[config.mk]
export PLATFORM = ihp-sg13g2
export DESIGN_NAME = lfsr_word_gen
export DESIGN_NICKNAME = d
export VERILOG_FILES = /design/src/rtl/lfsr_word_gen.sv
export SDC_FILE = /design/constraint.sdc
export NUM_CORES = 1
export LEC_CHECK = 0
export ABC_AREA = 1
export ABC_CLOCK_PERIOD_IN_PS = 2900
export BUFFER_PORTS_ARGS = -buffer_cell sg13g2_buf_2
export CELL_PAD_IN_SITES_DETAIL_PLACEMENT = 0
export CELL_PAD_IN_SITES_GLOBAL_PLACEMENT = 1
export CORE_MARGIN = 20
export CORE_UTILIZATION = 43
export CTS_CLUSTER_DIAMETER = 100
export DETAILED_ROUTE_END_ITERATION = 7
export GPL_ROUTABILITY_DRIVEN = 0
export PLACE_DENSITY_LB_ADDON = 0.1
export SLEW_MARGIN = 20
export SYNTH_ARGS = -nofsm -noshare
export SYNTH_HDL_FRONTEND = slang
export SYNTH_SLANG_ARGS = --single-unit
[constraint.sdc]
create_clock -name clk_i -period 2.9 [get_ports clk_i]
set_clock_uncertainty 0.05 [all_clocks]
set_input_delay 0.145 -clock clk_i [delete_from_list [all_inputs] [get_ports clk_i]]
set_output_delay 0.145 -clock clk_i [all_outputs]
set_load 0.05 [all_outputs]
[src/rtl/lfsr_word_gen.sv]
// lfsr_word_gen: Fibonacci LFSR that packs OUT_W fresh feedback bits into a word on a valid/ready handshake
//   clk_i, rst_ni            clock, asynchronous active-low reset
//   en_i                     step enable (FILL only)
//   seed_valid_i, seed_i     run-time seed load; a zero seed is replaced by SEED
//   word_o, word_valid_o     random word and its valid flag
//   word_ready_i             consumer accepts the word
//   state_o                  current LFSR state
module lfsr_word_gen #(
    parameter int               WIDTH = 16,
    parameter logic [WIDTH-1:0] TAPS  = 16'hB400,
    parameter logic [WIDTH-1:0] SEED  = 16'hACE1,
    parameter int               OUT_W = 8
) (
    input  logic             clk_i,
    input  logic             rst_ni,
    input  logic             en_i,
    input  logic             seed_valid_i,
    input  logic [WIDTH-1:0] seed_i,
    output logic [OUT_W-1:0] word_o,
    output logic             word_valid_o,
    input  logic             word_ready_i,
    output logic [WIDTH-1:0] state_o
);
    localparam int CW = $clog2(OUT_W + 1);

    typedef enum logic {FILL, VALID} fsm_t;

    fsm_t             fsm_q, fsm_d;
    logic [WIDTH-1:0] lfsr_q, lfsr_d, lfsr_step;
    logic [CW-1:0]    cnt_q, cnt_d;
    logic [OUT_W-1:0] word_q, word_d;
    logic             last;

    assign lfsr_step = {lfsr_q[WIDTH-2:0], ^(lfsr_q & TAPS)};
    assign last      = cnt_q == CW'(OUT_W - 1);

    // Seed load overrides everything, including a coinciding handshake;
    // the word in flight is dropped either way since valid falls.
    always_comb begin
        fsm_d  = fsm_q;
        lfsr_d = lfsr_q;
        cnt_d  = cnt_q;
        word_d = word_q;
        if (seed_valid_i) begin
            lfsr_d = (seed_i == '0) ? SEED : seed_i;
            fsm_d  = FILL;
            cnt_d  = '0;
        end else if (fsm_q == VALID) begin
            fsm_d = word_ready_i ? FILL : VALID;
        end else if (en_i) begin
            lfsr_d = lfsr_step;
            cnt_d  = last ? '0 : cnt_q + CW'(1);
            fsm_d  = last ? VALID : FILL;
            word_d = last ? lfsr_step[OUT_W-1:0] : word_q;
        end
    end

    always_ff @(posedge clk_i or negedge rst_ni) begin
        if (!rst_ni) begin
            fsm_q  <= FILL;
            lfsr_q <= SEED;
            cnt_q  <= '0;
            word_q <= '0;
        end else begin
            fsm_q  <= fsm_d;
            lfsr_q <= lfsr_d;
            cnt_q  <= cnt_d;
            word_q <= word_d;
        end
    end

    assign word_o       = word_q;
    assign word_valid_o = fsm_q == VALID;
    assign state_o      = lfsr_q;
endmodule

==> results by stage, run 1 <==
Floorplan:
- In this run the horizontal extent of the chip is ~120 µm.
- The die height is 120 µm.
- The floorplan step defined a core boundary enclosing around 6100 µm².
- For this configuration, the core starts out at a cell density of 0.458.
- The count of standard-cell rows is 20.
- The design received a total of 0 well taps at floorplan.
- The die area is roughly 14000 µm².
- The I/O pin count is 46.

Critical path:
- Along the worst path, the maximum fanout reaches 8.
- The required time at the worst-slack endpoint is 2.93 ns.
- The kind of start point of the critical path is a register.
- The worst setup path is of the register to register kind.
- Data arrives at the worst endpoint at roughly 1.3 ns.
- STA classifies the critical path endpoint as a register.

Power and ir drop:
- Power spread over the standard cell area amounts to between 200 and 300 nW/µm².
- The worst ir drop on vdd is roughly 3400 µV.
- The leakage power is just under 0.2 µW.

Timing:
- The max-fanout violation count is 0.
- Setup repair after global routing left no endpoint under its margin.
- The worst path meets setup with 1.67 ns of slack.
- The total count of max-transition violations in the final report came to 0.
- The clock period could shrink to about 1.2 ns.
- The worst hold slack after final layout is 0.0712 ns.
- The maximum achievable frequency is between 800 and 900 MHz.
- The final sum of negative setup slack is 0 ns.
- For the pin with the worst max-slew slack, the measured transition is between 0.2 and 0.25 ns.
- The headroom to the max-slew limit is 0.904.
- The count of final hold-check violations came to 0.
- Dividing the final minimum period by the clock period gives 0.423.
- The total setup violations reported at the end of the flow is 0.

Place:
- The placed instances occupy a cell area of slightly above 3000 µm².
- During placement, the flow inserted port buffers numbering 45.
- Timing analysis after detailed placement gives a worst setup slack of 1.70 ns.
- The estimated wirelength of the detail-placed design is about 4500 µm.
- After detailed placement, the design holds a cell count of 223.

GRT:
- The initial antenna violation count is 0.
- The number of global-route vias before repair is 1341.
- The maximum number of pins on one net before global-route repair is 9.
- The global-route wire length before repair is 8720 µm.
- The overall global routing resource usage is 0.0573.
- After global routing the overflow that remains totals 0.

Status:
- The run finished with clean final reports.

Yosys:
- The xor and xnor area share after synthesis is 0.0209.
- Synthesis handed over a netlist of 189 instances.
- For this run, the number of Yosys warnings is 1.
- After synthesis, the largest family of logic cells by area is simple AND/OR/NAND/NOR gates.
- Summing every instance area after synthesis gives around 2800 µm².
- Dividing the synthesized area by the synthesized cell count gives roughly 15 µm².
- Of the post-synthesis cell area, the part taken by muxes is 0.0196.
- The complex-gate fraction of the synthesized area is 0.131.
- The portion of the post-synthesis area used by sequential elements is 0.511.
- The area fraction in and, or, nand and nor cells after synthesis is 0.210.
- The post-synthesis sequential element count is 29.
- The netlist uses 19 different library cells.
- When the netlist entered floorplanning its net count stood at 210.

Clock network:
- The total CTS buffers is 9.
- For the worst-skew pair, the clock arrives at the later sink with an insertion delay of ~0.22 ns.
- The clock-pin slew reported for the worst setup and hold paths after clock tree synthesis is 0.04 ns.
- The tree built by TritonCTS fans out to 29 sinks.
- The post-CTS setup buffer count is 0.
- TritonCTS built the clock tree.
- The deepest level of the CTS H-tree is 3.
- The longest clock path from root to sink contains 2 buffers.
- The tree is rooted in a sg13g2_buf_4.

Drt:
- The via count of the routed design is 1318.
- The wire length per cell after detailed routing is around 24 µm.
- The detail route stage leaves a number of antenna-violating nets equal to 0.
- The first detailed-routing pass took 4 iterations.
- In the routed layout, each cell is associated on average with a via count of around 5.6.
- The number of design rule violations left after detail routing is 0.
- The sum of routed wire length over all layers is ~5600 µm.
- The number of violations reported at the end of detailed-routing iteration 0 is 57.

Finish:
- The filler cells instantiated in the layout total approximately 350.
- The finished cells cover between 3000 and 4000 µm².
- Of the cells placed in the final design, the portion with a size suffix greater than 1 is 0.250.
- In the layout the commonest cells are 45 x sg13g2_buf_2, 39 x sg13g2_nand2_1, 29 x sg13g2_dfrbpq_1.
- Once layout is complete, the cells apart from fillers number around 240.
- The net count of the finished layout is between 200 and 300.
- 0 antenna diodes ended up in the layout.
- Leaving out fill and tap cells, the most frequent cell in the layout is sg13g2_buf_2.
- The synthesis-to-layout area growth is 16.9%.

Min path:
- The class of the tightest hold or removal check is primary input to register.

Run:
- The number of maximum-capacitance violations is 0.
## per-layer routing
layer | track usage | wire (µm) | vias to the layer above
Metal4 | 0 | 75 | 0
Metal3 | 0.0932 | 2670 | 16
Metal2 | 0.142 | 2830 | 599
Metal1 | - | - | 703
Metal5 | 0 | 0 | -
## critical path, stage by stage (launching register included)
cell and delay (ns):
sg13g2_dfrbpq_1 0.20, sg13g2_nand2b_2 0.19, sg13g2_inv_4 0.06, sg13g2_nand2b_2 0.08
sg13g2_nor2_2 0.06, sg13g2_nand3_1 0.17, sg13g2_buf_1 0.19, sg13g2_o21ai_1 0.10
## path summary, 6_finish.rpt
kind,slack (ns),cells past startpoint,start,to
worst max-delay path,1.67,7,word_valid_o$_DFF_PN0_,word_o[5]$_DFFE_PN0P_
worst min-delay path,0.07,3,seed_i[11],state_o[11]$_DFFE_PN1P_
worst max register to register,1.67,7,word_valid_o$_DFF_PN0_,word_o[5]$_DFFE_PN0P_
worst min register to register,0.24,2,cnt_q[3]$_DFFE_PN0P_,cnt_q[3]$_DFFE_PN0P_
max in group asynchronous,2.02,4,rst_ni,word_o[1]$_DFFE_PN0P_
min in group asynchronous,0.09,1,rst_ni,state_o[15]$_DFFE_PN1P_
## timing repair
| action | in CTS | in global routing |
|---|---|---|
| resized for setup | 0 | 0 |
| hold buffers | 0 | 1 |
| hold endpoints to repair | 0 | 1 |
## flip-flops by register name, indices dropped and copies added, names as in the netlist
name	count
cnt_q	4
word_valid_o	1
state_o	16
word_o	8
## synthesized netlist by cell type, drive strengths merged
cell	number	area [µm²]
a21oi	14	127
and2	1	9.07
buf	23	191
dfrbpq	29	1420
inv	19	109
mux2	3	54.4
nand2	39	283
nand2b	2	29.0
nand3	2	18.1
nand3b	7	88.9
nor2	19	145
nor2b	1	9.07
o21ai	26	236
xnor2	2	29.0
xor2	2	29.0
## stage by stage
stage                     total power [µW]   util
after floorplan                        697      -
after global placement                 742  0.509
after detailed placement               744  0.509
after CTS                              962  0.533
after global routing                   993  0.536
final                                  953  0.536
## power by group
part | internal, µW | switching (µW) | total (µW)
logic | 49.7 | 97.9 | 148
clock network | 116 | 99.3 | 216
registers | 572 | 17.3 | 589
total | 738 | 214 | 953
## cell type report
cell class                      count  area (µm²)  share of cell area
Multi-Input combinational cell    118        1060               0.326
Clock buffer                        9         131              0.0402
Sequential cell                    29        1420               0.438
Inverter                           19         109              0.0335
Timing Repair Buffer               58         512               0.158
Clock inverter                      3        16.3             0.00503
## cells by family (layout without fill, tap and decap cells)
family                    after synthesis  count (layout)
muxes                                   3               3
buffers and inverters                  42              89
DFF                                    29              29
AOI/OAI and AO/OA                      40              40
xor gates and xnor gates                4               4
and+or+nand+nor                        71              71
Note: power is estimated with default switching activity, not from simulation.
==> run 2: changes to the inputs <==
--- a/config.mk
+++ b/config.mk
@@ -6,12 +6,12 @@
 export NUM_CORES = 1
 export LEC_CHECK = 0
 export ABC_AREA = 1
-export ABC_CLOCK_PERIOD_IN_PS = 2900
+export ABC_CLOCK_PERIOD_IN_PS = 1050
 export BUFFER_PORTS_ARGS = -buffer_cell sg13g2_buf_2
 export CELL_PAD_IN_SITES_DETAIL_PLACEMENT = 0
 export CELL_PAD_IN_SITES_GLOBAL_PLACEMENT = 1
 export CORE_MARGIN = 20
-export CORE_UTILIZATION = 43
+export CORE_UTILIZATION = 36
 export CTS_CLUSTER_DIAMETER = 100
 export DETAILED_ROUTE_END_ITERATION = 7
 export GPL_ROUTABILITY_DRIVEN = 0
==> constraint.sdc (replaced) <==
create_clock -name clk_i -period 1.05 [get_ports clk_i]
set_clock_uncertainty 0.05 [all_clocks]
set_input_delay 0.0525 -clock clk_i [delete_from_list [all_inputs] [get_ports clk_i]]
set_output_delay 0.0525 -clock clk_i [all_outputs]
set_load 0.05 [all_outputs]
==> run 2 against run 1 <==
Compared with the run above:
- worst hold slack worse by 0.053 ns
- sequential share of layout area down 3.6 points
- cell area up 9.2%
- first-iteration DRC count down 32%
- maximum frequency up 24%
- cell count up 11%
- combinational power rose to 2.9 times the previous value
- sequential power rose to 2.8 times the previous value
- wire length up 3.2%
- utilization down 4.8 points
- largest power group unchanged
==> results by stage, run 2 (synthesis results as in run 1) <==
Critical path:
- The length in cells of the worst reg-to-reg path is 8 (+1).
- The maximum fanout count along the critical path is 8 (unchanged).
- STA classifies the critical path startpoint as a register.
- The cell with the largest stage delay on the worst path is sg13g2_dfrbpq_2.
- By instance count, the cell type seen most on the critical path is sg13g2_nand2b_2.
- The longest individual stage delay on the worst path is 0.19 ns (about the same).
- The type of the worst setup path is register to register.
- The nature of the critical path endpoint is a register.
- The number of buffers and inverters on the critical path came to 3 (+1).
- The family of cells with the greatest summed delay on the critical path is simple AND/OR/NAND/NOR gates.
- Walking the worst path, the cells encountered are nand2b_2, inv_4, nand2b_2, nor2_2, nand3_1, buf_4, buf_8, o21ai_1.
- The required time at the worst-slack endpoint is 1.09 ns (-1.84 ns).
- The arrival time at the worst endpoint was 1.03 ns (-0.23 ns).
- The number of stages on the worst setup path came to 8 (+1).

Finish:
- The flip-flop count of the largest register after layout is 16 (unchanged).
- The multi-input logic area is 1070 µm² (+0.69%).
- The final-layout fill cell count is 467 (+32%).
- The number of standard cells in the layout, taps in and fillers out is 262 (+11%).
- Leaving out fill and tap cells, the most frequent cells in the layout are 49 x sg13g2_buf_2, 38 x sg13g2_nand2_1, 28 x sg13g2_dfrbpq_1.
- Relative to the synthesized area, the layout overhead comes to 27.6%.
- The count of antenna diodes in the layout is 0 (unchanged).
- The total number of nets in the final design is 278 (+8.6%).
- The register area came to 1420 µm² (+0.13%).
- The leading cell type in the layout, fill and taps excluded is sg13g2_buf_2.
- The ratio of cells with drive above 1 in the final layout is 0.263 (+0.0134).
- The core occupancy in the finished layout is 0.488 (-0.0476).
- The cell area after layout is 3550 µm² (+9.2%).

Place:
- The port buffer count is 45 (unchanged).
- The cell area after placement was 3140 µm² (+1.9%).
- The estimated wirelength of the detail-placed design is 4540 µm (+1.7%).
- The cell count after placement was 229 (+2.7%).

Status:
- The flow ran to the end, and the final reports show no timing, DRC or antenna violations.

GRT:
- The number of global-route vias before repair was 1386 (+3.4%).
- The overall global routing resource usage is 0.0516 (-0.00575).
- The maximum number of pins on one net before global-route repair was 9 (unchanged).
- The final global-route overflow total came to 0 (unchanged).
- The initial antenna violation count is 0 (unchanged).
- The global-route wire length before repair is 8880 µm (+1.8%).

Timing:
- The count of final hold-check violations came to 0 (unchanged).
- The post-layout minimum cycle time was 0.991 ns (-0.237 ns).
- The worst-margin pin slew is 0.227 ns (-0.0141 ns).
- The total setup violations reported at the end of the flow is 0 (unchanged).
- The total count of max-transition violations in the final report is 0 (unchanged).
- The fraction of the cycle the final worst path needs was 0.944 (+0.520).
- The maximum achievable frequency is 1010 MHz (+24%).
- Setup repair after global routing could not meet its margin everywhere.
- The max-fanout violation count is 0 (unchanged).
- The headroom to the max-slew limit is 0.910 (+0.00561).

Floorplan:
- The I/O pin count is 46 (unchanged).
- The die height came to 128 µm (+6.2%).
- The die area was 16300 µm² (+13%).
- The effective utilization at floorplan is 0.382 (-0.0760).
- The placeable core area is 7260 µm² (+20%).
- The count of standard-cell rows is 22 (+10%).
- The number of tap cells inserted is 0 (unchanged).
- The horizontal extent of the die is 128 µm (+6.2%).

Drt:
- The sum of routed wire length over all layers is 5750 µm (+3.2%).
- The number of design rule violations left after detail routing is 0 (unchanged).
- The via count of the routed design is 1329 (+0.83%).
- The first-pass iteration count of the detailed router is 4 (unchanged).
- The ratio of routed vias to standard cells is 5.07 (-9.2%).
- The number of violations reported at the end of detailed-routing iteration 0 came to 39 (-32%).
- The wire length per cell after detailed routing is 22.0 µm (-7.1%).
- The residual antenna-violating net count after detailed routing came to 0 (unchanged).

Clock network:
- The maximum clock path buffer count is 2 (unchanged).
- The clock-pin slew reported for the worst setup and hold paths after clock tree synthesis was 0.04 ns (about the same).
- The total CTS buffers is 9 (unchanged).
- The latest clock arrival within the worst-skew pair is 0.22 ns (about the same).
- The number of sinks on the clock net came to 29 (unchanged).
- The root buffer cell chosen for the clock tree is sg13g2_buf_4.
- The clock tree from TritonCTS is done.
- The deepest level of the CTS H-tree was 3 (unchanged).

Run:
- The number of maximum-capacitance violations is 0 (unchanged).

Min path:
- In this run the worst hold path is classified as primary input to asynchronous set/reset pin.

Power and ir drop:
- The power density over the cells is 762 nW/µm² (+160%).
- The worst ir drop on vdd is 5660 µV (+68%).
- The sum of internal, switching and leakage power is 2700 µW (+180%).
- The leakage power was 0.246 µW (+28%).
run 2: changes by cell type in the layout (fill, tap and decap cells not counted), sizes merged:
cell and delta:
buf +19, dlygate4sd3 +7
run 2: worst paths after layout:
path / start / end / slack, ns
worst min register to register: cnt_q[3]$_DFFE_PN0P_ / cnt_q[3]$_DFFE_PN0P_ / 0.23
worst max-delay path: word_valid_o$_DFF_PN0_ / word_o[2]$_DFFE_PN0P_ / 0.06
max in group asynchronous: rst_ni / word_o[7]$_DFFE_PN0P_ / 0.62
worst min-delay path: rst_ni / state_o[11]$_DFFE_PN1P_ / 0.02
min in group clk_i: seed_valid_i / state_o[6]$_DFFE_PN1P_ / 0.02
worst max register to register: word_valid_o$_DFF_PN0_ / word_o[2]$_DFFE_PN0P_ / 0.06
run 2: final cells by class:
cell class | count | area share
timing repair buffer | 80 | 0.218
clock buffer | 13 | 0.0450
inverter | 19 | 0.0307
sequential | 29 | 0.401
multi-input combinational | 118 | 0.300
clock inverter | 3 | 0.00461
run 2: worst reg2reg max path: cells and delay by family (launching register included):
kind,cells,stage delay (ns)
AO/OA/AOI/OAI,1,0.09
buffers and inverters,3,0.23
flip-flops,1,0.19
AND/OR/NAND/NOR,4,0.30
run 2: through the flow:
step | hold WS [ns] | setup TNS [ns] | setup WS (ns)
floorplan | 0.0839 | -0.130 | -0.0225
global placement | 0.167 | 0 | 0.0487
detailed placement | 0.156 | -0.00655 | -0.00436
CTS | 0.0179 | 0 | 0.00852
global route | 0.0113 | -0.0894 | -0.0322
finish | 0.0182 | 0 | 0.0593
run 2: routing by layer:
| layer | track usage | routed length, µm | vias to the layer above |
|---|---|---|---|
| Metal1 | - | - | 756 |
| Metal2 | 0.131 | 3150 | 558 |
| Metal3 | 0.0817 | 2550 | 15 |
| Metal4 | 0 | 45 | 0 |
| Metal5 | 0 | 0 | - |
run 2: timing repair:
item                                   in CTS  in global routing
setup endpoints to repair                   4                 14
endpoints found under the hold margin       8                  0
setup buffers                               2                  7
hold buffers                                8                  0
pin swaps                                   0                  2
gates resized for setup                     1                  4
run 2: report_power, final:
group,internal (µW),switching (µW)
combinational,157,272
clock,364,284
sequential,1580,45.5
==> run 3: changes to the inputs <==
--- a/config.mk
+++ b/config.mk
@@ -16,6 +16,7 @@
 export DETAILED_ROUTE_END_ITERATION = 7
 export GPL_ROUTABILITY_DRIVEN = 0
 export PLACE_DENSITY_LB_ADDON = 0.1
+export REMOVE_ABC_BUFFERS = 1
 export SLEW_MARGIN = 20
 export SYNTH_ARGS = -nofsm -noshare
 export SYNTH_HDL_FRONTEND = slang
==> run 3 against run 2 <==
Compared with the run above:
- critical path depth fell by 1
- sequential share of layout area grew 0.51 points
- wire length grew 6.2%
- count of clock-buffer cells in the layout decreased by 4
- power down 1.5%
- via count rose by 1.7%
- critical path type unchanged
- critical endpoint is now word_o[3]$_DFFE_PN0P_
- largest cell class unchanged
- highest routed layer unchanged
==> results by stage, run 3 (synthesis results as in run 1) <==
Finish:
- In the layout the commonest cells are 48 x sg13g2_buf_2, 38 x sg13g2_nand2_1, 27 x sg13g2_dfrbpq_1.
- The count of antenna diodes in the layout is 0 (unchanged).
- The synthesis-to-layout area growth is 26.2%.
- The leading cell type in the layout, fill and taps excluded is sg13g2_buf_2.
- The flip-flop count of the largest register after layout was 16 (unchanged).
- The ratio of cells with drive above 1 in the final layout is 0.260 (-0.00367).
- The number of standard cells in the layout, taps in and fillers out is 258 (-1.5%).
- The cell area after layout is 3510 µm² (-1.1%).
- The final-layout fill cell count is 450 (-3.6%).
- The total number of nets in the final design is 278 (unchanged).

Power and ir drop:
- The power density over the cells came to 759 nW/µm² (-0.40%).
- The worst ir drop on vdd is 4890 µV (-14%).
- The leakage power came to 0.253 µW (+2.8%).

Timing:
- The max-fanout violation count is 0 (unchanged).
- The headroom to the max-slew limit is 0.905 (-0.00510).
- The fraction of the cycle the final worst path needs is 0.963 (+0.0194).
- The maximum achievable frequency came to 989 MHz (-2.0%).
- The worst-margin pin slew is 0.239 ns (+0.0128 ns).
- Setup repair after global routing could not meet its margin everywhere.
- The post-layout minimum cycle time was 1.01 ns (+0.0204 ns).
- The count of final hold-check violations is 0 (unchanged).
- The worst hold slack after final layout is 0.0507 ns (+0.0325 ns).
- The total setup violations reported at the end of the flow is 0 (unchanged).
- The total count of max-transition violations in the final report is 0 (unchanged).

Drt:
- The residual antenna-violating net count after detailed routing is 0 (unchanged).
- The wire length per cell after detailed routing is 23.7 µm (+7.8%).
- The sum of routed wire length over all layers is 6110 µm (+6.2%).
- The via count of the routed design is 1351 (+1.7%).
- The number of design rule violations left after detail routing is 0 (unchanged).
- The first-pass iteration count of the detailed router is 4 (unchanged).
- The ratio of routed vias to standard cells was 5.24 (+3.2%).
- The number of violations reported at the end of detailed-routing iteration 0 is 52 (+33%).

Floorplan:
- The number of tap cells inserted was 0 (unchanged).
- The placeable core area is 7260 µm² (unchanged).
- The I/O pin count is 46 (unchanged).
- The count of standard-cell rows is 22 (unchanged).
- The die height is 128 µm (unchanged).
- The die area came to 16300 µm² (unchanged).
- The effective utilization at floorplan is 0.382 (unchanged).
- The horizontal extent of the die is 128 µm (unchanged).

GRT:
- The global-route wire length before repair is 9240 µm (+4.1%).
- The overall global routing resource usage is 0.0543 (+0.00278).
- The maximum number of pins on one net before global-route repair is 9 (unchanged).
- The final global-route overflow total is 0 (unchanged).
- The initial antenna violation count was 0 (unchanged).
- The number of global-route vias before repair is 1381 (-0.36%).

Clock network:
- The number of sinks on the clock net was 29 (unchanged).
- The deepest level of the CTS H-tree is 3 (unchanged).
- The clock tree from TritonCTS is done.
- The maximum clock path buffer count was 2 (unchanged).
- The CTS root buffer is sg13g2_buf_4.
- The latest clock arrival within the worst-skew pair is 0.22 ns (about the same).
- The clock-pin slew reported for the worst setup and hold paths after clock tree synthesis is 0.04 ns (about the same).
- The total CTS buffers was 9 (unchanged).

Min path:
- The class of the tightest hold or removal check is primary input to register.

Critical path:
- The arrival time at the worst endpoint is 1.05 ns (+0.02 ns).
- The required time at the worst-slack endpoint is 1.09 ns (about the same).
- STA classifies the critical path startpoint as a register.
- The type of the worst setup path is register to register.
- The nature of the critical path endpoint is a register.
- The register-to-register setup slack is 0.04 ns (-0.02 ns).
- The maximum fanout count along the critical path was 8 (unchanged).

Place:
- The estimated wirelength of the detail-placed design is 4770 µm (+5.0%).
- The cell area after placement is 3130 µm² (-0.40%).
- The port buffer count came to 45 (unchanged).
- The cell count after placement is 228 (-0.44%).

Run:
- The number of maximum-capacitance violations was 0 (unchanged).

Status:
- The flow ran to the end, and the final reports show no timing, DRC or antenna violations.
[run 3: critical path: stages, from the launching register on]
cell             delay [ns]
sg13g2_dfrbpq_2        0.19
sg13g2_nand2b_2        0.12
sg13g2_inv_4           0.04
sg13g2_nand2b_2        0.05
sg13g2_nor2_2          0.05
sg13g2_nand3_1         0.13
sg13g2_buf_2           0.15
sg13g2_o21ai_1         0.10
[run 3: repair_timing]
action / 4_1_cts / 5_1_grt
hold buffers: 9 / 0
pin swaps: 0 / 1
hold endpoints to repair: 11 / 0
setup endpoints to repair: 8 / 15
resized for setup: 3 / 3
setup buffers: 2 / 7
[run 3: per-layer routing]
layer   share of wire  track usage  wire length [µm]  vias to the layer above
Metal1              -            -                 -                      751
Metal2           0.55        0.145              3380                      585
Metal3           0.42       0.0806              2590                       15
Metal4          0.024            0               147                        0
Metal5              0            0                 0                        -
[run 3: cell type report]
class,instances,area [µm²],area share
Clock inverter,3,16.3,0.00466
Clock buffer,9,131,0.0373
Sequential cell,29,1420,0.406
Inverter,19,109,0.0311
Timing Repair Buffer,80,764,0.218
Multi-Input combinational cell,118,1060,0.303
[run 3: final timing paths]
check,to,depth (start not counted),start
worst max register to register,word_o[3]$_DFFE_PN0P_,7,word_valid_o$_DFF_PN0_
max in group asynchronous,word_valid_o$_DFF_PN0_,3,rst_ni
worst min-delay path,state_o[3]$_DFFE_PN0P_,5,seed_i[3]
min in group asynchronous,word_o[3]$_DFFE_PN0P_,2,rst_ni
worst max-delay path,word_o[3]$_DFFE_PN0P_,7,word_valid_o$_DFF_PN0_
worst min register to register,cnt_q[3]$_DFFE_PN0P_,2,cnt_q[3]$_DFFE_PN0P_
[run 3: through the flow]
| step | utilization | TNS [ns] | power, µW | setup slack (ns) |
|---|---|---|---|---|
| 6_report | 0.483 | 0 | 2660 | 0.0389 |
| 5_1_grt | 0.483 | -0.172 | 2770 | -0.0445 |
| 4_1_cts | 0.474 | 0 | 2680 | 0.00540 |
| 3_5_place_dp | 0.431 | -0.0870 | 2060 | -0.0244 |
| 3_3_place_gp | 0.431 | 0 | 2050 | 0.0492 |
| 2_1_floorplan | - | -3.29 | 1890 | -0.342 |
[run 3: power by group]
part / switching, µW / total [µW] / internal (µW)
sequential: 48.0 / 1630 / 1580
combinational: 275 / 434 / 159
clock: 277 / 599 / 321
total: 600 / 2660 / 2060
